The PDK used here is ASAP7 with modified .lib files: the timing, capacitance and power values were changed, while the .lef, .gds and wire RC files are unchanged. All results below are for the modified .lib, and differ from what the original PDK gives.

**src/rtl/synapse_accumulator_if.sv**
```systemverilog
// Spike/config handshake, weight-BRAM port and neuron outputs of the synapse accumulator.
// master = host plus BRAM side, slave = the accumulator.
interface synapse_accumulator_if #(
  parameter int BRAM_WIDTH = 32,
  parameter int BRAM_DEPTH = 64,
  parameter int WEIGHT_W   = 8,
  parameter int POT_W      = 16
);
  localparam int N  = BRAM_WIDTH / WEIGHT_W;
  localparam int AW = $clog2(BRAM_DEPTH);

  logic                  spike_valid;
  logic [AW-1:0]         spike_src;
  logic                  spike_ready;
  logic                  tick;
  logic                  cfg_we;
  logic [AW-1:0]         cfg_addr;
  logic [BRAM_WIDTH-1:0] cfg_din;
  logic                  cfg_ready;
  logic [AW-1:0]         mem_addr;
  logic [BRAM_WIDTH-1:0] mem_din;
  logic                  mem_we;
  logic [BRAM_WIDTH-1:0] mem_dout;
  logic                  fire_valid;
  logic [N-1:0]          fire_vec;
  logic [N*POT_W-1:0]    pot_out;
  logic                  busy;

  modport master (
    output spike_valid, spike_src, tick, cfg_we, cfg_addr, cfg_din, mem_dout,
    input  spike_ready, cfg_ready, mem_addr, mem_din, mem_we,
           fire_valid, fire_vec, pot_out, busy
  );

  modport slave (
    input  spike_valid, spike_src, tick, cfg_we, cfg_addr, cfg_din, mem_dout,
    output spike_ready, cfg_ready, mem_addr, mem_din, mem_we,
           fire_valid, fire_vec, pot_out, busy
  );
endinterface

```
**src/rtl/synapse_accumulator.sv**
```systemverilog
// Spike-driven synapse accumulator: reads a packed weight word per spike, adds each weight
// into its local neuron's saturating membrane potential, and fires/clears neurons on tick.
module synapse_accumulator #(
  parameter int BRAM_WIDTH = 32,
  parameter int BRAM_DEPTH = 64,
  parameter int WEIGHT_W   = 8,
  parameter int POT_W      = 16,
  parameter int THRESHOLD  = 100
) (
  input  logic                  clk,
  input  logic                  rst_n,
  synapse_accumulator_if.slave  bus
);
  localparam int N = BRAM_WIDTH / WEIGHT_W;
  localparam logic signed [POT_W-1:0] THR = POT_W'(THRESHOLD);

  typedef enum logic [1:0] {IDLE, ACC, TICK} state_t;

  state_t                  state, state_nxt;
  logic                    tick_pend, tick_pend_nxt;
  logic signed [POT_W-1:0] pot [N];
  logic [N-1:0]            fire_vec_q;
  logic                    fire_valid_q;

  // Sum at POT_W+1 bits; a sign mismatch between the top two bits means overflow.
  function automatic logic signed [POT_W-1:0] sat_add(
    input logic signed [POT_W-1:0]    p,
    input logic signed [WEIGHT_W-1:0] w
  );
    logic [POT_W:0] sum;
    sum = {p[POT_W-1], p} + {{(POT_W+1-WEIGHT_W){w[WEIGHT_W-1]}}, w};
    if (sum[POT_W] != sum[POT_W-1])
      sat_add = sum[POT_W] ? {1'b1, {(POT_W-1){1'b0}}} : {1'b0, {(POT_W-1){1'b1}}};
    else
      sat_add = sum[POT_W-1:0];
  endfunction

  // NOTE: every output and next-state variable gets a default before the case so no
  // path leaves one unassigned, which would infer a latch.
  always_comb begin
    state_nxt        = state;
    tick_pend_nxt    = tick_pend;
    bus.spike_ready  = 1'b0;
    bus.cfg_ready    = 1'b0;
    bus.mem_we       = 1'b0;
    bus.mem_addr     = '0;
    bus.mem_din      = '0;
    if (rst_n) begin
      unique case (state)
        IDLE: begin
          bus.cfg_ready   = 1'b1;
          bus.spike_ready = !bus.cfg_we && !tick_pend && !bus.tick;
          tick_pend_nxt   = tick_pend || bus.tick;
          if (bus.cfg_we) begin
            bus.mem_we   = 1'b1;
            bus.mem_addr = bus.cfg_addr;
            bus.mem_din  = bus.cfg_din;
          end else if (bus.tick || tick_pend) begin
            state_nxt = TICK;
          end else if (bus.spike_valid) begin
            bus.mem_addr = bus.spike_src;
            state_nxt    = ACC;
          end
        end
        ACC: begin
          tick_pend_nxt = tick_pend || bus.tick;
          state_nxt     = IDLE;
        end
        TICK: begin
          // The pending tick is serviced here; only a tick arriving now stays pending.
          tick_pend_nxt = bus.tick;
          state_nxt     = IDLE;
        end
        default: state_nxt = IDLE;
      endcase
    end
  end

  // NOTE: sequential state uses non-blocking assignments so every register samples
  // pre-edge values regardless of statement order.
  always_ff @(posedge clk or negedge rst_n) begin
    if (!rst_n) begin
      state        <= IDLE;
      tick_pend    <= 1'b0;
      fire_valid_q <= 1'b0;
      fire_vec_q   <= '0;
      // NOTE: the potentials are a few flops, not a RAM, so they are reset explicitly.
      for (int i = 0; i < N; i++) pot[i] <= '0;
    end else begin
      state        <= state_nxt;
      tick_pend    <= tick_pend_nxt;
      fire_valid_q <= (state == TICK);
      if (state == ACC) begin
        for (int i = 0; i < N; i++)
          pot[i] <= sat_add(pot[i], bus.mem_dout[i*WEIGHT_W +: WEIGHT_W]);
      end
      if (state == TICK) begin
        for (int i = 0; i < N; i++) begin
          fire_vec_q[i] <= (pot[i] >= THR);
          if (pot[i] >= THR) pot[i] <= '0;
        end
      end
    end
  end

  for (genvar g = 0; g < N; g++) begin : g_pot_out
    assign bus.pot_out[g*POT_W +: POT_W] = pot[g];
  end

  assign bus.fire_valid = fire_valid_q;
  assign bus.fire_vec   = fire_vec_q;
  assign bus.busy       = (state != IDLE) || tick_pend;
endmodule

```
**src/flat_wrapper.sv**
```systemverilog
// flat-port wrapper written by rule: the top's interface ports become plain ports
module synapse_accumulator_flat 
#(
  parameter int BRAM_WIDTH = 32,
  parameter int BRAM_DEPTH = 64,
  parameter int WEIGHT_W   = 8,
  parameter int POT_W      = 16,
  parameter int THRESHOLD  = 100
)
  (clk, rst_n, bus_spike_valid, bus_spike_src, bus_tick, bus_cfg_we, bus_cfg_addr, bus_cfg_din, bus_mem_dout, bus_spike_ready, bus_cfg_ready, bus_mem_addr, bus_mem_din, bus_mem_we, bus_fire_valid, bus_fire_vec, bus_pot_out, bus_busy);
  synapse_accumulator_if #(.BRAM_WIDTH(BRAM_WIDTH), .BRAM_DEPTH(BRAM_DEPTH), .WEIGHT_W(WEIGHT_W), .POT_W(POT_W)) bus_i ();
  input  logic clk;
  input  logic rst_n;
  input wire logic [$bits(bus_i.spike_valid)-1:0] bus_spike_valid;
  input wire logic [$bits(bus_i.spike_src)-1:0] bus_spike_src;
  input wire logic [$bits(bus_i.tick)-1:0] bus_tick;
  input wire logic [$bits(bus_i.cfg_we)-1:0] bus_cfg_we;
  input wire logic [$bits(bus_i.cfg_addr)-1:0] bus_cfg_addr;
  input wire logic [$bits(bus_i.cfg_din)-1:0] bus_cfg_din;
  input wire logic [$bits(bus_i.mem_dout)-1:0] bus_mem_dout;
  output wire logic [$bits(bus_i.spike_ready)-1:0] bus_spike_ready;
  output wire logic [$bits(bus_i.cfg_ready)-1:0] bus_cfg_ready;
  output wire logic [$bits(bus_i.mem_addr)-1:0] bus_mem_addr;
  output wire logic [$bits(bus_i.mem_din)-1:0] bus_mem_din;
  output wire logic [$bits(bus_i.mem_we)-1:0] bus_mem_we;
  output wire logic [$bits(bus_i.fire_valid)-1:0] bus_fire_valid;
  output wire logic [$bits(bus_i.fire_vec)-1:0] bus_fire_vec;
  output wire logic [$bits(bus_i.pot_out)-1:0] bus_pot_out;
  output wire logic [$bits(bus_i.busy)-1:0] bus_busy;
  assign bus_i.spike_valid = bus_spike_valid;
  assign bus_i.spike_src = bus_spike_src;
  assign bus_i.tick = bus_tick;
  assign bus_i.cfg_we = bus_cfg_we;
  assign bus_i.cfg_addr = bus_cfg_addr;
  assign bus_i.cfg_din = bus_cfg_din;
  assign bus_i.mem_dout = bus_mem_dout;
  assign bus_spike_ready = bus_i.spike_ready;
  assign bus_cfg_ready = bus_i.cfg_ready;
  assign bus_mem_addr = bus_i.mem_addr;
  assign bus_mem_din = bus_i.mem_din;
  assign bus_mem_we = bus_i.mem_we;
  assign bus_fire_valid = bus_i.fire_valid;
  assign bus_fire_vec = bus_i.fire_vec;
  assign bus_pot_out = bus_i.pot_out;
  assign bus_busy = bus_i.busy;
  synapse_accumulator #(.BRAM_WIDTH(BRAM_WIDTH), .BRAM_DEPTH(BRAM_DEPTH), .WEIGHT_W(WEIGHT_W), .POT_W(POT_W), .THRESHOLD(THRESHOLD)) u_core (.clk(clk), .rst_n(rst_n), .bus(bus_i));
endmodule
```
**config.mk**
```make
export PLATFORM = asap7
export DESIGN_NAME = synapse_accumulator_flat
export DESIGN_NICKNAME = d
export VERILOG_FILES = /design/src/rtl/synapse_accumulator_if.sv /design/src/rtl/synapse_accumulator.sv /design/src/flat_wrapper.sv
export SDC_FILE = /design/constraint.sdc
export NUM_CORES = 1
export LEC_CHECK = 0
export BUFFER_PORTS_ARGS = -buffer_cell BUFx4_ASAP7_75t_R
export CELL_PAD_IN_SITES_DETAIL_PLACEMENT = 0
export CELL_PAD_IN_SITES_GLOBAL_PLACEMENT = 1
export CORE_AREA = 1 1 16 19.9
export CORNER = TC
export CTS_CLUSTER_DIAMETER = 30
export DETAILED_ROUTE_END_ITERATION = 7
export DIE_AREA = 0 0 17 20.9
export GPL_TIMING_DRIVEN = 0
export HOLD_SLACK_MARGIN = 15.0
export PLACE_DENSITY_LB_ADDON = 0.05
export SETUP_SLACK_MARGIN = 30.0
export SLEW_MARGIN = 25
export SYNTH_ARGS = -nofsm -noshare
export SYNTH_HDL_FRONTEND = slang
export SYNTH_SLANG_ARGS = --single-unit
export TC_NLDM_LIB_FILES = /design/modified/asap7sc7p5t_AO_RVT_TT_nldm_211120.lib /design/modified/asap7sc7p5t_INVBUF_RVT_TT_nldm_220122.lib /design/modified/asap7sc7p5t_OA_RVT_TT_nldm_211120.lib /design/modified/asap7sc7p5t_SIMPLE_RVT_TT_nldm_211120.lib /design/modified/asap7sc7p5t_SEQ_RVT_TT_nldm_220123.lib
export TNS_END_PERCENT = 20
```
**constraint.sdc**
```tcl
# times in ps, capacitances in fF
create_clock -name clk -period 580 [get_ports clk]
set_input_delay 87 -clock clk [delete_from_list [all_inputs] [get_ports clk]]
set_output_delay 87 -clock clk [all_outputs]
set_load 2 [all_outputs]
```
**asap7_excerpts/config.mk**
```make
# Excerpt of asap7/config.mk
# A value set with ?= is a default, which the design's own settings replace.
export DONT_USE_CELLS          = *x1p*_ASAP7* *xp*_ASAP7*
export DONT_USE_CELLS          += SDF* ICG*
export MIN_ROUTING_LAYER       ?= M2
export MIN_CLK_ROUTING_LAYER   ?= M4
export MAX_ROUTING_LAYER       ?= M7
```
**asap7_excerpts/tech.lef**
```lef
# Excerpt of asap7/lef/asap7_tech_1x_201209.lef
LAYER M1
  TYPE ROUTING ;
  DIRECTION VERTICAL ;
  PITCH 0.036 ;
  WIDTH 0.018 ;
END M1
LAYER M2
  TYPE ROUTING ;
  DIRECTION HORIZONTAL ;
  WIDTH 0.018 ;
  PITCH 0.045 0.036 ;
END M2
LAYER M3
  TYPE ROUTING ;
  DIRECTION VERTICAL ;
  PITCH 0.036 ;
  WIDTH 0.018 ;
END M3
LAYER M4
  TYPE ROUTING ;
  DIRECTION HORIZONTAL ;
  PITCH 0.048 ;
  WIDTH 0.024 ;
END M4
LAYER M5
  TYPE ROUTING ;
  DIRECTION VERTICAL ;
  PITCH 0.048 ;
  WIDTH 0.024 ;
END M5
LAYER M6
  TYPE ROUTING ;
  DIRECTION HORIZONTAL ;
  PITCH 0.064 ;
  WIDTH 0.032 ;
END M6
LAYER M7
  TYPE ROUTING ;
  DIRECTION VERTICAL ;
  PITCH 0.064 ;
  WIDTH 0.032 ;
  TYPE ROUTING ;
  DIRECTION VERTICAL ;
END M7
# Excerpt of asap7/lef/asap7sc7p5t_28_R_1x_220121a.lef
SITE asap7sc7p5t
  CLASS CORE ;
  SIZE 0.054 BY 0.270 ;
END asap7sc7p5t
```
**asap7_excerpts/setRC.tcl**
```tcl
# Excerpt of asap7/setRC.tcl
# Resistance in kohm and capacitance in fF, per um of wire. Final timing uses extracted values instead.
set_layer_rc -layer M2 -resistance 4.62311E-02 -capacitance 1.84542E-01
set_layer_rc -layer M3 -resistance 3.63251E-02 -capacitance 1.53955E-01
set_layer_rc -layer M4 -resistance 2.03083E-02 -capacitance 1.89434E-01
set_layer_rc -layer M5 -resistance 1.93005E-02 -capacitance 1.71593E-01
set_layer_rc -layer M6 -resistance 1.18619E-02 -capacitance 1.76146E-01
set_layer_rc -layer M7 -resistance 1.25311E-02 -capacitance 1.47030E-01
set_wire_rc -signal -resistance 3.23151E-02 -capacitance 1.73323E-01
set_wire_rc -clock -resistance 5.13971E-02 -capacitance 1.44549E-01
```
**asap7_excerpts/modified/cells.lib**
```liberty
/* modified .lib (not the original values) */
/* An excerpt, not the whole library; the values are the modified ones that the flow read. Cells:
   for some kinds of gate, the type with the most total area after synthesis of the first run. It
   also covers part of the worst setup path after layout of the first run. Some of that path's arcs
   have their delay table, with only the index points near the path's slews and loads. Of an arc's
   conditions, only those that set its delay on the path are kept. Further tables are examples, with
   their first few index points only. All files have the units and conditions of the first. Other
   cells, attributes and tables are omitted. */
/* /design/modified/asap7sc7p5t_AO_RVT_TT_nldm_211120.lib (modified) */
library (asap7sc7p5t_AO_RVT_TT_nldm_211120) {
  delay_model : table_lookup;
  capacitive_load_unit (1,ff);
  leakage_power_unit : "1pW";
  time_unit : "1ps";
  voltage_unit : "1V";
  nom_voltage : 0.7;
  lu_table_template (delay_template_7x7_x1) {
    variable_1 : input_net_transition;
    variable_2 : total_output_net_capacitance;
  }
  cell (AO21x1_ASAP7_75t_R) {
    area : 0.08748;
    leakage_power () {
      value : 190.493;
    }
    pin (Y) {
      direction : output;
      function : "(A1 * A2) + (B)";
      timing () {
        related_pin : "B";
        timing_sense : positive_unate;
        timing_type : combinational;
        when : "(!A1 * A2)";
        cell_rise (delay_template_7x7_x1) {
          index_1 ("5, 10, 20, 40, 80");
          index_2 ("1.44, 2.88, 5.76");
          values ( \
            "16.8361, 22.6744, 34.1131", \
            "18.6053, 24.4576, 35.9069", \
            "21.5831, 27.4473, 38.9215", \
            "25.7789, 31.7062, 43.225", \
            "31.4882, 37.377, 48.9099" \
          );
        }
      }
    }
    pin (A1) {
      direction : input;
      capacitance : 0.633868;
    }
    pin (A2) {
      direction : input;
      capacitance : 0.649823;
    }
    pin (B) {
      direction : input;
      capacitance : 0.65064;
    }
  }
}
/* /design/modified/asap7sc7p5t_INVBUF_RVT_TT_nldm_220122.lib (modified) */
library (asap7sc7p5t_INVBUF_RVT_TT_nldm_211120) {
  lu_table_template (delay_template_7x7_x1) {
    variable_1 : input_net_transition;
    variable_2 : total_output_net_capacitance;
  }
  cell (BUFx12f_ASAP7_75t_R) {
    area : 0.26244;
    pin (Y) {
      direction : output;
      function : "A";
      timing () {
        related_pin : "A";
        timing_sense : positive_unate;
        timing_type : combinational;
        cell_fall (delay_template_7x7_x1) {
          index_1 ("20, 40, 80");
          index_2 ("5.76, 11.52");
          values ( \
            "31.5688, 35.0118", \
            "40.2796, 43.8364", \
            "52.2068, 56.0539" \
          );
        }
      }
    }
    pin (A) {
      direction : input;
      capacitance : 3.02232;
    }
  }
  cell (BUFx2_ASAP7_75t_R) {
    area : 0.0729;
    leakage_power () {
      value : 137.79;
    }
    pin (Y) {
      direction : output;
      function : "A";
    }
    pin (A) {
      direction : input;
      capacitance : 0.68922;
    }
  }
  cell (INVx1_ASAP7_75t_R) {
    area : 0.04374;
    leakage_power () {
      value : 43.9966;
    }
    pin (Y) {
      direction : output;
      function : "!A";
    }
    pin (A) {
      direction : input;
      capacitance : 0.576533;
    }
  }
  cell (INVx2_ASAP7_75t_R) {
    area : 0.05832;
    pin (Y) {
      direction : output;
      function : "!A";
      timing () {
        related_pin : "A";
        timing_sense : negative_unate;
        timing_type : combinational;
        cell_fall (delay_template_7x7_x1) {
          index_1 ("10, 20, 40");
          index_2 ("2.88, 5.76");
          values ( \
            "11.3153, 16.6856", \
            "14.924, 20.8227", \
            "19.8659, 27.8662" \
          );
        }
      }
    }
    pin (A) {
      direction : input;
      capacitance : 1.10931;
    }
  }
}
/* /design/modified/asap7sc7p5t_OA_RVT_TT_nldm_211120.lib (modified) */
library (asap7sc7p5t_OA_RVT_TT_nldm_211120) {
  lu_table_template (delay_template_7x7_x1) {
    variable_1 : input_net_transition;
    variable_2 : total_output_net_capacitance;
  }
  cell (OA211x2_ASAP7_75t_R) {
    area : 0.11664;
    leakage_power () {
      value : 244.007;
    }
    pin (Y) {
      direction : output;
      function : "(A1 * B * C) + (A2 * B * C)";
      timing () {
        related_pin : "B";
        timing_sense : positive_unate;
        timing_type : combinational;
        when : "(A1 * A2 * C)";
        cell_fall (delay_template_7x7_x1) {
          index_1 ("5, 10");
          index_2 ("1.44, 2.88, 5.76");
          values ( \
            "48.4242, 53.9568, 62.8275", \
            "50.8329, 56.4118, 65.2303" \
          );
        }
      }
    }
    pin (A1) {
      direction : input;
      capacitance : 0.595472;
    }
    pin (A2) {
      direction : input;
      capacitance : 0.630628;
    }
    pin (B) {
      direction : input;
      capacitance : 0.480451;
    }
    pin (C) {
      direction : input;
      capacitance : 0.493434;
    }
  }
}
/* /design/modified/asap7sc7p5t_SIMPLE_RVT_TT_nldm_211120.lib (modified) */
library (asap7sc7p5t_SIMPLE_RVT_TT_nldm_211120) {
  lu_table_template (delay_template_7x7_x1) {
    variable_1 : input_net_transition;
    variable_2 : total_output_net_capacitance;
  }
  power_lut_template (power_template_7x7_x1) {
    variable_1 : input_transition_time;
    variable_2 : total_output_net_capacitance;
  }
  cell (AND3x1_ASAP7_75t_R) {
    area : 0.08748;
    leakage_power () {
      value : 93.7068;
    }
    pin (Y) {
      direction : output;
      function : "(A * B * C)";
      timing () {
        related_pin : "C";
        timing_sense : positive_unate;
        timing_type : combinational;
        cell_rise (delay_template_7x7_x1) {
          index_1 ("20, 40, 80");
          index_2 ("0.72, 1.44");
          values ( \
            "23.4322, 26.7915", \
            "26.0439, 29.4856", \
            "30.044, 33.5578" \
          );
        }
      }
      internal_power () {
        related_pin : "C";
        rise_power (power_template_7x7_x1) {
          index_1 ("5, 10");
          index_2 ("0.72, 1.44");
          values ( \
            "0.0807658, 0.084289", \
            "0.0781099, 0.0814716" \
          );
        }
      }
    }
    pin (A) {
      direction : input;
      capacitance : 0.707706;
    }
    pin (B) {
      direction : input;
      capacitance : 0.663618;
    }
    pin (C) {
      direction : input;
      capacitance : 0.662748;
    }
  }
  cell (MAJx2_ASAP7_75t_R) {
    area : 0.13122;
    leakage_power () {
      value : 222.204;
    }
    pin (Y) {
      direction : output;
      function : "(A * B) + (A * C) + (B * C)";
      timing () {
        related_pin : "A";
        timing_sense : positive_unate;
        timing_type : combinational;
        when : "(B * !C)";
        cell_fall (delay_template_7x7_x1) {
          index_1 ("5, 10, 20");
          index_2 ("1.44, 2.88, 5.76");
          values ( \
            "27.7221, 31.5195, 37.7863", \
            "29.2006, 32.9991, 39.2569", \
            "32.5928, 36.3903, 42.6522" \
          );
        }
      }
    }
    pin (A) {
      direction : input;
      capacitance : 0.669332;
    }
    pin (B) {
      direction : input;
      capacitance : 1.26304;
    }
    pin (C) {
      direction : input;
      capacitance : 1.07409;
    }
  }
  cell (NAND2x1_ASAP7_75t_R) {
    area : 0.08748;
    leakage_power () {
      value : 107.658;
    }
    pin (Y) {
      direction : output;
      function : "(!A) + (!B)";
      timing () {
        related_pin : "A";
        timing_sense : negative_unate;
        timing_type : combinational;
        cell_rise (delay_template_7x7_x1) {
          index_1 ("5, 10, 20");
          index_2 ("0.72, 1.44, 2.88");
          values ( \
            "10.6884, 13.7415, 19.6965", \
            "12.4553, 15.6086, 21.5437", \
            "16.2232, 19.3171, 25.3257" \
          );
        }
      }
    }
    pin (A) {
      direction : input;
      capacitance : 1.30704;
    }
    pin (B) {
      direction : input;
      capacitance : 1.30724;
    }
  }
  cell (NOR2x1_ASAP7_75t_R) {
    area : 0.08748;
    leakage_power () {
      value : 127.197;
    }
    pin (Y) {
      direction : output;
      function : "(!A * !B)";
      timing () {
        related_pin : "A";
        timing_sense : negative_unate;
        timing_type : combinational;
        cell_rise (delay_template_7x7_x1) {
          index_1 ("5, 10, 20");
          index_2 ("0.72, 1.44");
          values ( \
            "9.21118, 11.9957", \
            "10.7035, 13.51", \
            "13.0728, 16.1957" \
          );
        }
      }
    }
    pin (A) {
      direction : input;
      capacitance : 1.05143;
    }
    pin (B) {
      direction : input;
      capacitance : 1.06804;
    }
  }
  cell (OR2x2_ASAP7_75t_R) {
    area : 0.08748;
    pin (Y) {
      direction : output;
      function : "(A) + (B)";
      timing () {
        related_pin : "A";
        timing_sense : positive_unate;
        timing_type : combinational;
        cell_fall (delay_template_7x7_x1) {
          index_1 ("80, 160, 320");
          index_2 ("2.88, 5.76");
          values ( \
            "44.9295, 51.2027", \
            "55.1033, 61.7509", \
            "69.1825, 76.3625" \
          );
        }
      }
    }
    pin (A) {
      direction : input;
      capacitance : 0.496583;
    }
    pin (B) {
      direction : input;
      capacitance : 0.510349;
    }
  }
  cell (OR3x1_ASAP7_75t_R) {
    area : 0.08748;
    leakage_power () {
      value : 151.143;
    }
    pin (Y) {
      direction : output;
      function : "(A) + (B) + (C)";
    }
    pin (A) {
      direction : input;
      capacitance : 0.579679;
    }
    pin (B) {
      direction : input;
      capacitance : 0.542001;
    }
    pin (C) {
      direction : input;
      capacitance : 0.542281;
    }
  }
  cell (TIEHIx1_ASAP7_75t_R) {
    area : 0.04374;
    leakage_power () {
      value : 1.31525;
    }
    pin (H) {
      direction : output;
      function : "1";
    }
  }
  cell (XNOR2x2_ASAP7_75t_R) {
    area : 0.16038;
    leakage_power () {
      value : 191.595;
    }
    pin (Y) {
      direction : output;
      function : "(A * B) + (!A * !B)";
      timing () {
        related_pin : "A";
        timing_sense : positive_unate;
        timing_type : combinational;
        when : "B";
        cell_rise (delay_template_7x7_x1) {
          index_1 ("5, 10, 20");
          index_2 ("1.44, 2.88, 5.76");
          values ( \
            "25.9192, 30.2934, 37.8053", \
            "27.2858, 31.6594, 39.1729", \
            "29.9467, 34.3058, 41.7913" \
          );
        }
      }
      internal_power () {
        related_pin : "B";
        when : "!A";
        rise_power (power_template_7x7_x1) {
          index_1 ("5, 10");
          index_2 ("1.44, 2.88");
          values ( \
            "0.519072, 0.527381", \
            "0.514876, 0.52284" \
          );
        }
      }
    }
    pin (A) {
      direction : input;
      capacitance : 1.04074;
    }
    pin (B) {
      direction : input;
      capacitance : 1.00617;
    }
  }
}
/* /design/modified/asap7sc7p5t_SEQ_RVT_TT_nldm_220123.lib (modified) */
library (asap7sc7p5t_SEQ_RVT_TT_nldm_220123) {
  lu_table_template (delay_template_7x7) {
    variable_1 : input_net_transition;
    variable_2 : total_output_net_capacitance;
  }
  power_lut_template (passive_power_template_7x1) {
    variable_1 : input_transition_time;
  }
  cell (DFFASRHQNx1_ASAP7_75t_R) {
    area : 0.37908;
    leakage_power () {
      value : 490.543;
    }
    pin (QN) {
      direction : output;
      function : "IQN";
      timing () {
        related_pin : "CLK";
        timing_sense : non_unate;
        timing_type : rising_edge;
        cell_rise (delay_template_7x7) {
          index_1 ("20, 40, 80");
          index_2 ("2.88, 5.76, 11.52");
          values ( \
            "53.2714, 63.9897, 82.457", \
            "57.5077, 68.2291, 86.678", \
            "63.5136, 74.2349, 92.6972" \
          );
        }
      }
    }
    pin (CLK) {
      direction : input;
      capacitance : 0.495302;
      internal_power () {
        when : "(!D * !RESETN * !SETN * !QN)";
        rise_power (passive_power_template_7x1) {
          index_1 ("5, 10, 20");
          values ( \
            "0.272354, 0.26939, 0.264413" \
          );
        }
      }
    }
    pin (D) {
      direction : input;
      capacitance : 0.600997;
    }
    pin (RESETN) {
      direction : input;
      capacitance : 0.791575;
    }
    pin (SETN) {
      direction : input;
      capacitance : 1.15501;
    }
    ff (IQN,IQNN) {
      clear : "!SETN";
      clocked_on : "CLK";
      next_state : "!D";
      preset : "!RESETN";
    }
  }
}
```
(results with the modified .lib)
After elaboration in Yosys (flattened, before gate mapping)
Index checks and enable logic that the tools add are counted.

Mux-type cells: 34. Order comparisons: 4. $add $sub $neg: 4. Equal/unequal tests: 8. Reductions and logical operators: 13.

Operator list (number): $mux W16 (12); $mux W64 (2); $mux W32 (3); $add A16 B8 Y17 (4); $ge A16 B8 Y1 const B (4); $mux W6 (5); $mux W2 (4); $mux W1 (7); $ne A1 B1 Y1 (4); $reduce_bool A2 Y1 (2); $logic_not A1 Y1 (3); $ne A3 B2 Y1 const B (1); $reduce_and A3 Y1 (1); $eq A2 B1 Y1 const B (1); $eq A2 B2 Y1 const B (1); $logic_and A1 B1 Y1 (2); $logic_not A2 Y1 (1); $logic_or A1 B1 Y1 (2); $ne A2 B2 Y1 const B (1); $pmux W1 S2 (1); $reduce_and A2 Y1 (1); $reduce_or A2 Y1 (1).

Word-level logic and storage cells: 71. Bits of input ports: 81. Register bits: 72.

Depth between registers and ports, before layout
Gate-level depths: netlist of the first run.

Depth in word-level cells: 6. Gate-level depth with buffers: 16.

Least setup slack after synthesis of the first run
OpenSTA, ideal clock, no wires.

Path kind: input port to flip-flop. Start point: input bus_mem_dout[1]. End point: register u_core.pot, in the netlist u_core.bus.pot_out[13]. Path buffers: 0. Setup slack: -57.1 ps. Library setup time: 16.4 ps. Arrival time: 620.8 ps. Data required time: 563.6 ps. Stages on the path: 13. Path through: AOI22x1 OA31x2 MAJx2 OA211x2 AOI21x1 OAI21x1 AO22x1 FAx1 XOR2x2 AND4x1 OA211x2 AO31x2 AO221x1.

Longest elaborated chain between the ends: 6. Elaborated cells on any way between the ends: 7.

Ends and longest elaborated chain: from (decl) (RTL line flat_wrapper.sv:20) `input wire logic [$bits(bus_i.mem_dout)-1:0] bus_mem_dout;`; $add A16 B8 Y17 * (RTL line synapse_accumulator.sv:31) `sum = {p[POT_W-1], p} + {{(POT_W+1-WEIGHT_W){w[WEIGHT_W-1]}}, w};`; $mux W16 or $ne A1 B1 Y1 (tied branches) (RTL line synapse_accumulator.sv:33, synapse_accumulator.sv:32); $mux W16 * (RTL line synapse_accumulator.sv:32) `if (sum[POT_W] != sum[POT_W-1])`; $mux W64 * (RTL line synapse_accumulator.sv:93) `if (state == ACC) begin`; $mux W16 (RTL line synapse_accumulator.sv:100) `if (pot[i] >= THR) pot[i] <= '0;`; $mux W64 * (RTL line synapse_accumulator.sv:97) `if (state == TICK) begin`; to (signal, indexed assignment) (RTL line synapse_accumulator.sv:95) `pot[i] <= sat_add(pot[i], bus.mem_dout[i*WEIGHT_W +: WEIGHT_W]);`; to (decl) (RTL line synapse_accumulator.sv:21) `logic signed [POT_W-1:0] pot [N];`.

Mark *: on every way between the ends. The rest lies on a longest branch, timed or not. A chain may end at the register's enable or synchronous reset.

Worst setup path in the final report of the first run
Start point: register u_core.pot, in the netlist u_core.bus.pot_out[32]. End point: register u_core.pot, in the netlist u_core.bus.pot_out[40].

Longest elaborated chain between the ends: 6. Elaborated cells on any way between the ends: 8.

Ends and longest elaborated chain (RTL line): $add A16 B8 Y17 (synapse_accumulator.sv:31); $mux W16 or $ne A1 B1 Y1 (tied branches) (synapse_accumulator.sv:33, synapse_accumulator.sv:32); $mux W16 (synapse_accumulator.sv:32); $mux W64 (synapse_accumulator.sv:93); $mux W16 (synapse_accumulator.sv:100); $mux W64 * (synapse_accumulator.sv:97).

Marked as above.

Cells and area after synthesis of the first run, for the excerpt's cell types
Cells by type: DFFASRHQNx1 (number 72, total area 27.294 sq um); XNOR2x2 (number 60, total area 9.623 sq um); AND3x1 (number 78, total area 6.823 sq um); AO21x1 (number 77, total area 6.736 sq um); OA211x2 (number 41, total area 4.782 sq um); INVx1 (number 109, total area 4.768 sq um); MAJx2 (number 24, total area 3.149 sq um); BUFx2 (number 43, total area 3.135 sq um); NAND2x1 (number 34, total area 2.974 sq um); NOR2x1 (number 20, total area 1.750 sq um); OR3x1 (number 19, total area 1.662 sq um); OR2x2 (number 18, total area 1.575 sq um); INVx2 (number 6, total area 0.350 sq um); BUFx12f (number 1, total area 0.262 sq um); TIEHIx1 (number 1, total area 0.044 sq um); other types (28) (number 246, total area 32.630 sq um); all cells (number 849, total area 107.557 sq um).

Slew, load and delay along the final worst setup path of the first run
Loads are pin plus wire capacitance. Wire resistance can move a delay away from a plain table lookup.

Path kind: flip-flop to flip-flop. Clock arrival at the launching flip-flop: 103.9 ps.

Arc by arc: DFFASRHQNx1 (arc CLK -> QN, edge in and out rise -> rise, wire delay to the input 0.0 ps, input slew 35.8 ps, load 3.31 fF, arc delay 58.1 ps, arrival at the output 162.0 ps); INVx2 (arc A -> Y, edge in and out rise -> fall, wire delay to the input 0.4 ps, input slew 33.4 ps, load 3.02 fF, arc delay 18.4 ps, arrival at the output 180.8 ps); AND2x4 (arc B -> Y, edge in and out fall -> fall, wire delay to the input 0.4 ps, input slew 21.0 ps, load 1.60 fF, arc delay 20.3 ps, arrival at the output 201.5 ps); MAJx2 (arc A -> Y, edge in and out fall -> fall, wire delay to the input 0.1 ps, input slew 6.9 ps, load 0.99 fF, arc delay 27.1 ps, arrival at the output 228.6 ps); MAJx2 (arc A -> Y, edge in and out fall -> fall, wire delay to the input 0.1 ps, input slew 11.8 ps, load 1.99 fF, arc delay 31.2 ps, arrival at the output 259.9 ps); MAJx2 (arc A -> Y, edge in and out fall -> fall, wire delay to the input 0.1 ps, input slew 15.6 ps, load 2.17 fF, arc delay 32.9 ps, arrival at the output 293.0 ps); AOI211x1 (arc A1 -> Y, edge in and out fall -> rise, wire delay to the input 0.2 ps, input slew 16.3 ps, load 3.13 fF, arc delay 29.8 ps, arrival at the output 323.0 ps); AO21x1 (arc B -> Y, edge in and out rise -> rise, wire delay to the input 0.5 ps, input slew 50.1 ps, load 1.61 fF, arc delay 27.9 ps, arrival at the output 351.4 ps); AND3x1 (arc C -> Y, edge in and out rise -> rise, wire delay to the input 0.1 ps, input slew 20.4 ps, load 0.87 fF, arc delay 24.1 ps, arrival at the output 375.7 ps); AO21x1 (arc B -> Y, edge in and out rise -> rise, wire delay to the input 0.1 ps, input slew 12.9 ps, load 2.13 fF, arc delay 22.2 ps, arrival at the output 398.0 ps); FAx1 (arc CI -> SN, edge in and out rise -> fall, wire delay to the input 0.3 ps, input slew 24.9 ps, load 2.72 fF, arc delay 86.0 ps, arrival at the output 484.2 ps); OR2x2 (arc A -> Y, edge in and out fall -> fall, wire delay to the input 0.2 ps, input slew 89.5 ps, load 3.21 fF, arc delay 46.7 ps, arrival at the output 531.2 ps); BUFx6f (arc A -> Y, edge in and out fall -> fall, wire delay to the input 0.2 ps, input slew 20.4 ps, load 8.61 fF, arc delay 36.1 ps, arrival at the output 567.5 ps); BUFx12f (arc A -> Y, edge in and out fall -> fall, wire delay to the input 2.5 ps, input slew 24.3 ps, load 5.15 fF, arc delay 32.9 ps, arrival at the output 602.9 ps); AO21x1 (arc A2 -> Y, edge in and out fall -> fall, wire delay to the input 1.0 ps, input slew 12.8 ps, load 0.68 fF, arc delay 21.0 ps, arrival at the output 624.8 ps); OA211x2 (arc B -> Y, edge in and out fall -> fall, wire delay to the input 0.1 ps, input slew 9.7 ps, load 0.70 fF, arc delay 47.8 ps, arrival at the output 672.7 ps).

Arrival time: 672.7 ps. Data required time: 678.6 ps. Setup slack: 5.9 ps.

(results with the modified .lib)
==> flow_summary.yaml, run 1 <==
power:
  clockPowerShare_pct: 5.7
  switching_share_pct: 42.43
  pwr-share-seq_pct: 18.2
  power.internal_mw: 1.001
  p_leak_nw: 146.7
  peakVddDrop_uv: 3449
  power_switching_uw: 737.9
  power.density_mw_per_mm2: 12170
  pwr-share-comb_pct: 76.2
global_route:
  grt_overflow: 0
  track_usage_pct: 9.892
  grt_pass1_wl_mm: 4.501
  grt_max_degree: 76
  grt_pass1_vias: 8688
clocking:
  cts_sinks: 72
  clock_path_buffers: 2
  clk_latency_ps: 105
  root_buffer: "BUFx4"
  cts_inserted_buffers: 9
  clk_pin_slew_ps: 36
  htree_levels: 3
  cts_tree: "done"
floorplanning:
  die_w_microns: 17
  start_util_pct: 38.60
  rows: 69
  die_h_microns: 20.90
  ioPinCount: 192
  dieArea_sq_um: 355.3
  core_sq_um: 278.7
layout:
  fill_cells: 1660
  final_util_pct: 51.27
  area_delta_synth_final_pct: 32.84
  drive_gt1_share_pct: 50.55
  multi_input_area_sq_um: 72.10
  design_area_sq_um: 142.9
  seqCellArea_sq_um: 27.29
  diodes: 0
  nNetsFinal: 1263
yosys:
  async_flop_share_pct: 100.0
  syn_area_per_cell_sq_um: 0.1267
  synthCells: 849
  netlist.area_leader.share_pct: 25.38
  synthTopCellsByArea: "DFFASRHQNx1, XNOR2x2, AND3x1"
  yosysTopAreaCell: "DFFASRHQNx1"
  yosysSeqAreaShare_pct: 25.38
  ys_seq_elements: 72
  synth_common_cells: "INVx1, AND3x1, AO21x1"
  synth_cell_type_count: 43
  ys_warn_count: 1
  synth_area_sq_um: 107.6
  synth_ff_type: "DFFASRHQNx1"
  synth_most_common_cell: "INVx1"
placed_design:
  gp_congestion: 0.5916
  dpl_cell_area_sq_um: 134.6
  numPortBuffers: 191
  dp_hpwl_mm: 2.193
worst_setup_path:
  worstPathMaxFanout: 5
  path_class: "flop to flop"
  cp-start-kind: "flop"
  end_kind: "flop"
  cp.required_ps: 679
  arrival_ps: 673
timing:
  slew_headroom_pct: 54.94
  max_freq_mhz: 1742
  hold_viol: 0
  worst_slew_pin_slew_ps: 144.2
  drv_slew: 0
  skew_ps: 7.185
  setup_viol: 0
  period_needed_ps: 574.1
  rsz0062_at_grt: "true"
  hold_ws_ps: 25.61
  post-route-period-util_pct: 98.99
flow_run:
  drv_cap: 0
routing:
  wl_per_cell_microns: 2.211
  ant_nets: 0
  dr.pass1.iters: 4
  drc: 0
  wl_m3_mm: 1.453
  vias: 9214
  drt_iter0_markers: 142
  wl_mm: 2.907
  routed_via_density: 7.007
  wl_m2_mm: 1.092
  wl_m4_microns: 288
hold_path:
  min_path_type: "input port to async pin"
status:
  status: "completed"
state kept, by name, summed over array words and instances, names as in the netlist:
name	count
u_core.bus.fire_vec	4
u_core.bus.fire_valid	1
u_core.state	2
u_core.bus.pot_out	64
u_core.tick_pend	1
path summary, 6_finish.rpt:
path                                                    start                                  to  slack, ps  cells past startpoint
max                          u_core.bus.pot_out[32]$_DFF_PN0_    u_core.bus.pot_out[40]$_DFF_PN0_          6                     15
max reg2reg                  u_core.bus.pot_out[32]$_DFF_PN0_    u_core.bus.pot_out[40]$_DFF_PN0_          6                     15
max in group asynchronous                               rst_n    u_core.bus.pot_out[39]$_DFF_PN0_        482                      2
min reg2reg                u_core.bus.fire_vec[3]$_DFFE_PN0P_  u_core.bus.fire_vec[3]$_DFFE_PN0P_         49                      1
min                                                     rst_n     u_core.bus.pot_out[4]$_DFF_PN0_         26                      2
min in group clk                              bus_spike_valid         u_core.state[0]$_DFFE_PN0P_         31                      2
area by class of cell:
| class | count | share of cell area, % |
|---|---|---|
| multi-input cells | 613 | 50.46 |
| flip-flops and latches | 72 | 19.10 |
| repair buffers | 244 | 17.49 |
| inverters | 116 | 3.857 |
| plain buffers | 46 | 3.112 |
| well taps | 138 | 2.816 |
| tie cells | 72 | 2.204 |
| clock buffers | 11 | 0.8673 |
| clock inverters | 3 | 0.09184 |
cell families (layout without fill, tap and decap cells):
| kind of cell | count (synthesis) | after routing | share of synthesized area, % |
|---|---|---|---|
| AO/OA/AOI/OAI | 256 | 256 | 28.55 |
| XOR/XNOR | 88 | 88 | 13.12 |
| adder cells (fa/ha/maj) | 32 | 32 | 4.446 |
| buffers and inverters | 163 | 420 | 8.242 |
| flip-flops | 72 | 72 | 25.38 |
| other | 1 | 72 | 0.04067 |
| AND/OR/NAND/NOR | 237 | 237 | 20.23 |
per-stage QoR:
stage / worst slack (ps) / cells / setup TNS, ps / power, mW
CTS: 8.831 / 1303 / 0 / 1.689
global route: -10.26 / 1315 / -83.43 / 1.803
finish: 5.862 / 1315 / 0 / 1.739
global placement: -134.1 / 1249 / -4438 / 1.495
detailed placement: -136.8 / 1249 / -4443 / 1.494
floorplan: -52.23 / 920 / -253.4 / 1.247
timing repair:
| action | CTS | global route |
|---|---|---|
| pin swaps | 31 | 44 |
| setup endpoints to repair | 58 | 53 |
| gates resized for setup | 42 | 19 |
| setup buffers | 37 | 9 |
| hold buffers | 0 | 1 |
| endpoints found under the hold margin | 0 | 19 |
| cloned | 4 | 0 |
power groups by stage:
stage	clock [mW]	sequential [mW]	combinational [mW]
2_1_floorplan	0	0.309	0.939
3_3_place_gp	0	0.322	1.17
3_5_place_dp	0	0.322	1.17
4_1_cts	0.101	0.316	1.27
5_1_grt	0.106	0.321	1.38
6_report	0.0989	0.316	1.32
cells in the final DEF, fill, tap and decap left out, types with 18 or more instances in the layout:
cell type    instances
AND2x2              28
OA21x2              41
TIEHIx1             72
BUFx4              199
AND4x1              18
AO21x1              74
BUFx2               35
OR2x2               18
DFFASRHQNx1         72
BUFx3               46
NOR2x1              20
OA211x2             41
INVx1              101
XNOR2x2             60
MAJx2               24
OR3x1               19
NAND2x1             27
AND3x1              77
XOR2x2              28
worst max-delay path, stage by stage, from the launching register on:
cell,delay (ps)
DFFASRHQNx1,58
INVx2,18
AND2x4,20
MAJx2,27
MAJx2,31
MAJx2,33
AOI211x1,30
AO21x1,28
AND3x1,24
AO21x1,22
FAx1,86
OR2x2,47
BUFx6f,36
BUFx12f,33
AO21x1,21
OA211x2,48
routing by layer:
layer  global-route usage (%)  part of all wire, %
M7                          0                    0
M3                      20.58                   50
M6                          0                    0
M4                      4.155                  9.9
M2                      21.12                   38
M5                      2.235                  2.5
Power figures use the tool's default switching activity.
==> run 2, diff against run 1 <==
--- a/config.mk
+++ b/config.mk
@@ -16,7 +16,7 @@
 export GPL_TIMING_DRIVEN = 0
 export HOLD_SLACK_MARGIN = 15.0
 export PLACE_DENSITY_LB_ADDON = 0.05
-export SETUP_SLACK_MARGIN = 30.0
+export SETUP_SLACK_MARGIN = 2.0
 export SLEW_MARGIN = 25
 export SYNTH_ARGS = -nofsm -noshare
 export SYNTH_HDL_FRONTEND = slang
(results with the modified .lib)
==> run 2 against run 1 <==
The run now ends with negative setup slack unresolved. Count of clock-buffer cells in the layout grew 1. Flip-flop and latch count unchanged. Final cell count fell by 1.4%. Sequential power barely moved. First-iteration DRC count rose by 13%. Clock skew grew 0.060 ps. Combinational power fell by 6%. Die area is the same. Largest power group unchanged. Global-route usage down 0.26 points.
==> flow_summary.yaml, run 2 (same netlist as run 1, synthesis figures left out) <==
timing:
  hold_viol: 0
  drv_slew: 0
  max_freq_mhz: 1721
  post-route-period-util_pct: 100.2
  hold_ws_ps: 24.92
  rsz0062_at_grt: "true"
  period_needed_ps: 581.2
  tns_ps: -1.160
  slew_headroom_pct: 58.20
  setup_viol: 1
  setup_slack_ps: -1.160
  skew_ps: 7.244
  worst_slew_pin_slew_ps: 133.7
power:
  peakVddDrop_uv: 3285
  power.density_mw_per_mm2: 11940
  p_leak_nw: 143.9
  finalPower_mw: 1.686
floorplanning:
  rows: 69
  core_sq_um: 278.7
  die_w_microns: 17
  die_h_microns: 20.90
  start_util_pct: 38.60
  ioPinCount: 192
  dieArea_sq_um: 355.3
routing:
  ant_nets: 0
  routed_via_density: 7.132
  dr.pass1.iters: 4
  wl_per_cell_microns: 2.197
  drt_iter0_markers: 161
  wl_mm: 2.850
  drc: 0
  vias: 9250
global_route:
  grt_max_degree: 76
  grt_overflow: 0
  grt_pass1_vias: 8542
  grt_pass1_wl_mm: 4.381
  track_usage_pct: 9.628
worst_setup_path:
  cp.required_ps: 671
  cp-start-kind: "flop"
  end_kind: "flop"
  reg2reg_depth: 14
  path_class: "flop to flop"
  arrival_ps: 672
  worstPathMaxFanout: 4
clocking:
  clk_pin_slew_ps: 40
  clk_latency_ps: 108
  cts_sinks: 72
  clock_path_buffers: 2
  cts_tree: "done"
  htree_levels: 3
  cts_inserted_buffers: 9
  root_buffer: "BUFx4"
layout:
  final_util_pct: 50.66
  layout_commonest_cell: "BUFx4"
  nNetsFinal: 1243
  design_area_sq_um: 141.2
  multi_input_area_sq_um: 71.75
  largest_reg_flops: 64
  diodes: 0
  area_delta_synth_final_pct: 31.26
  drive_gt1_share_pct: 49.61
  seqCellArea_sq_um: 27.29
  fin_cells: 1297
  final_cell_mix: "BUFx4, INVx1, AND3x1"
  fill_cells: 1615
placed_design:
  dp_slack_ps: -142.9
  numPortBuffers: 191
  gp_congestion: 0.5934
  placedCellCount: 1249
  dp_hpwl_mm: 2.196
  dpl_cell_area_sq_um: 134.6
status:
  status: "finished, violations left"
  violations: "negative setup slack"
flow_run:
  drv_cap: 0
hold_path:
  min_path_type: "input port to async pin"
[run 2: cell count changes in the layout (fill, tap and decap cells not counted), moves of 2 or more]
cell / change
BUFx3: -14
NAND2x2: -5
INVx3: -2
BUFx6f: -4
BUFx12f: -2
NAND2x1: +5
INVx2: +2
INVx1: -2
[run 2: layer usage]
layer	up-vias	routed length, microns	global-route usage [%]
M1	3508	-	-
M2	5141	1069	21.08
M3	516	1409	19.65
M4	85	295	3.976
M5	0	76	2.201
M6	0	0	0
M7	-	0	0
[run 2: power by group]
| part | switching [mW] | internal, mW | leakage, nW |
|---|---|---|---|
| registers | 0.0904 | 0.228 | 19.7 |
| clock network | 0.0660 | 0.0656 | 2.67 |
| logic | 0.560 | 0.676 | 122 |
| total | 0.716 | 0.970 | 144 |
[run 2: final timing paths]
kind / start / endpoint / slack, ps
setup / recovery: u_core.bus.pot_out[1]$_DFF_PN0_ / u_core.bus.pot_out[13]$_DFF_PN0_ / -1
hold / removal: rst_n / u_core.bus.fire_valid$_DFF_PN0_ / 25
setup reg to reg: u_core.bus.pot_out[1]$_DFF_PN0_ / u_core.bus.pot_out[13]$_DFF_PN0_ / -1
hold reg to reg: u_core.bus.fire_vec[3]$_DFFE_PN0P_ / u_core.bus.fire_vec[3]$_DFFE_PN0P_ / 49
max in group asynchronous: rst_n / u_core.bus.pot_out[3]$_DFF_PN0_ / 486
min in group clk: bus_spike_valid / u_core.state[0]$_DFFE_PN0P_ / 29
[run 2: area by class of cell]
type,count,area share (%)
plain buffers,43,2.778
clock buffers,12,1.208
clock inverters,4,0.3924
inverters,116,3.883
multi-input cells,613,50.82
flip-flops and latches,72,19.33
well taps,138,2.850
tie cells,72,2.231
repair buffers,227,16.50
[run 2: repair_timing]
item	in CTS	in global routing
pin swaps	13	12
setup buffers	24	6
hold buffers	0	1
setup endpoints to repair	56	41
cloned	1	2
gates resized for setup	31	13
hold endpoints to repair	0	18
[run 2: critical path: stages, from the launching register on]
cell and delay (ps):
DFFASRHQNx1 57, INVx3 22, NOR2x1 16, OA31x2 39
MAJx2 37, OA211x2 52, AOI21x1 26, OAI21x1 23
AO22x2 35, FAx1 80, XOR2x2 59, AND4x1 30
OA211x2 40, AO31x2 26, AO221x1 21
==> run 3, diff against run 2 <==
--- a/config.mk
+++ b/config.mk
@@ -5,14 +5,14 @@
 export SDC_FILE = /design/constraint.sdc
 export NUM_CORES = 1
 export LEC_CHECK = 0
-export BUFFER_PORTS_ARGS = -buffer_cell BUFx4_ASAP7_75t_R
 export CELL_PAD_IN_SITES_DETAIL_PLACEMENT = 0
 export CELL_PAD_IN_SITES_GLOBAL_PLACEMENT = 1
-export CORE_AREA = 1 1 16 19.9
+export CORE_AREA = 1 1 15 18.6
 export CORNER = TC
 export CTS_CLUSTER_DIAMETER = 30
 export DETAILED_ROUTE_END_ITERATION = 7
-export DIE_AREA = 0 0 17 20.9
+export DIE_AREA = 0 0 16 19.6
+export DONT_BUFFER_PORTS = 1
 export GPL_TIMING_DRIVEN = 0
 export HOLD_SLACK_MARGIN = 15.0
 export PLACE_DENSITY_LB_ADDON = 0.05
(results with the modified .lib)
==> run 3 against run 2 <==
The flow still finishes with violations (negative setup slack). Core utilization is 0.074 points lower. Hold slack worse by 2.1 ps. Sequential share of layout area is 3.1 points higher. First-iteration DRC count is 35% higher. Routed wire length is 3.5% lower. Clock skew is 0.56 ps higher. Setup slack worse by 17 ps. Critical path depth stayed put. Via count is 7.0% lower. Maximum frequency is 2.8% lower. Critical endpoint unchanged. Total power is 8.2% lower.
==> flow_summary.yaml, run 3 (same netlist as run 1, synthesis figures left out) <==
worst_setup_path:
  critPathMaxStageDelay_ps: 93
  arrival_ps: 687
  reg2reg_slack_ps: -18
  cp.required_ps: 669
  crit_buf_inv: 1
  reg2reg_depth: 14
  critPathMostFrequentCell: "OA211x2"
  cp_top_family: "compound AO/OA/AOI/OAI gates"
  path_cells: "INVx3 > AOI22x1 > OA31x2 > MAJx2 > OA211x2 > AOI21x1 > OAI21x1 > AO22x2 > FAx1 > XOR2x2 > AND4x1 > OA211x2 > AO31x2 > AO221x1"
  cp-start-kind: "flop"
  end_kind: "flop"
  cp_slowest_cell: "FAx1"
  r2r_end: "u_core.bus.pot_out[13]$_DFF_PN0_"
  path_class: "flop to flop"
  worstPathMaxFanout: 4
  timing.rr.start: "u_core.bus.pot_out[1]$_DFF_PN0_"
floorplanning:
  ioPinCount: 192
  die_w_microns: 16
  dieArea_sq_um: 313.6
  start_util_pct: 44.68
  core_sq_um: 240.7
  rows: 64
  die_h_microns: 19.60
layout:
  design_area_sq_um: 121.8
  area_delta_synth_final_pct: 13.23
  final_util_pct: 50.59
  largest_reg_flops: 64
  final_cell_mix: "INVx1, AND3x1, AO21x1"
  nNetsFinal: 1064
  layout_commonest_cell: "INVx1"
  drive_gt1_share_pct: 40.61
  diodes: 0
clocking:
  clk_pin_slew_ps: 38
  cts_inserted_buffers: 9
  clock_path_buffers: 2
  htree_levels: 3
  root_buffer: "BUFx4"
  cts_tree: "done"
  clk_latency_ps: 106
  cts_sinks: 72
timing:
  post-route-period-util_pct: 103.1
  period_needed_ps: 597.8
  drv_slew: 0
  skew_ps: 7.809
  setup_slack_ps: -17.76
  tns_ps: -41.09
  worst_slew_pin_slew_ps: 178.0
  hold_viol: 0
  max_freq_mhz: 1673
  setup_viol: 6
  slew_headroom_pct: 44.39
  rsz0062_at_grt: "true"
global_route:
  grt_overflow: 0
  globalRoute.busiestLayer: "M3"
  grt_pass1_vias: 8094
  track_usage_pct: 10.34
  use_m4_pct: 3.940
  grt_util_m2_pct: 21.39
  grt_max_degree: 74
  use_m3_pct: 21.62
  grt_pass1_wl_mm: 4.191
status:
  violations: "negative setup slack"
  status: "finished, violations left"
routing:
  vias: 8603
  dr.pass1.iters: 4
  ant_nets: 0
  wl_mm: 2.751
  wl_m2_microns: 975
  routed_via_density: 7.764
  drc: 0
  wl_m3_mm: 1.369
  drt_iter0_markers: 217
  wl_per_cell_microns: 2.483
  wl_m4_microns: 292
hold_path:
  min_path_cells: 3
  whs_endpoint: "u_core.tick_pend$_DFFE_PN0P_"
  hold_start: "bus_tick"
  min_path_type: "input port to flop"
power:
  power.density_mw_per_mm2: 12710
  p_leak_nw: 115.5
  peakVddDrop_uv: 2633
placed_design:
  numPortBuffers: 0
  gp_congestion: 0.6159
  dpl_cell_area_sq_um: 114.8
  dp_hpwl_mm: 2.057
flow_run:
  drv_cap: 0
## run 3: worst max path at each step
stage / from / endpoint / slack [ps] / cells after the start
5_1_grt: u_core.bus.pot_out[1]$_DFF_PN0_ / u_core.bus.pot_out[13]$_DFF_PN0_ / -29 / 14
4_1_cts: u_core.bus.pot_out[1]$_DFF_PN0_ / u_core.bus.pot_out[13]$_DFF_PN0_ / -10 / 14
3_3_place_gp: u_core.bus.pot_out[2]$_DFF_PN0_ / u_core.bus.pot_out[13]$_DFF_PN0_ / -95 / 14
6_report: u_core.bus.pot_out[1]$_DFF_PN0_ / u_core.bus.pot_out[13]$_DFF_PN0_ / -18 / 14
2_1_floorplan: bus_mem_dout[1] / u_core.bus.pot_out[13]$_DFF_PN0_ / -52 / 13
3_5_place_dp: u_core.bus.pot_out[2]$_DFF_PN0_ / u_core.bus.pot_out[13]$_DFF_PN0_ / -103 / 14
## run 3: routing by layer
metal / vias up / part of all wire [%]
M7: - / 0
M1: 3152 / -
M5: 2 / 4.1
M2: 4772 / 35
M4: 106 / 11
M6: 2 / 0
M3: 569 / 50
## run 3: area by class of cell
type / count / area, sq um
fillers: 1368 / 119.0
multi-input cells: 613 / 71.76
flip-flops and latches: 72 / 27.29
inverters: 116 / 5.555
repair buffers: 48 / 4.418
plain buffers: 43 / 4.010
well taps: 128 / 3.732
tie cells: 72 / 3.149
clock buffers: 12 / 1.560
clock inverters: 4 / 0.3062
## run 3: stage by stage
stage               power [mW]  hold slack (ps)  setup slack [ps]  std cells
global placement         1.337            50.65            -94.81       1048
detailed placement       1.346            50.90            -103.1       1048
finish                   1.548            22.82            -17.76       1108
CTS                      1.536            15.10            -10.38       1094
floorplan                1.247            48.87            -52.23        920
global route             1.605            18.34            -29.29       1108
## run 3: power by group
group	switching, mW	leakage (nW)	internal, mW	total, mW
combinational	0.540	93.4	0.568	1.11
sequential	0.0914	19.7	0.228	0.319
clock	0.0627	2.34	0.0581	0.121
total	0.694	115	0.854	1.55
## run 3: worst min-delay path: stages
cell and delay [ps]:
BUFx2 22, INVx1 18, AOI22x1 15
## run 3: timing repair
action / 4_1_cts / 5_1_grt
hold endpoints to repair: 76 / 4
pin swaps: 18 / 26
endpoints found under the setup margin: 56 / 43
setup buffers: 25 / 11
hold buffers: 7 / 3
gates cloned: 1 / 1
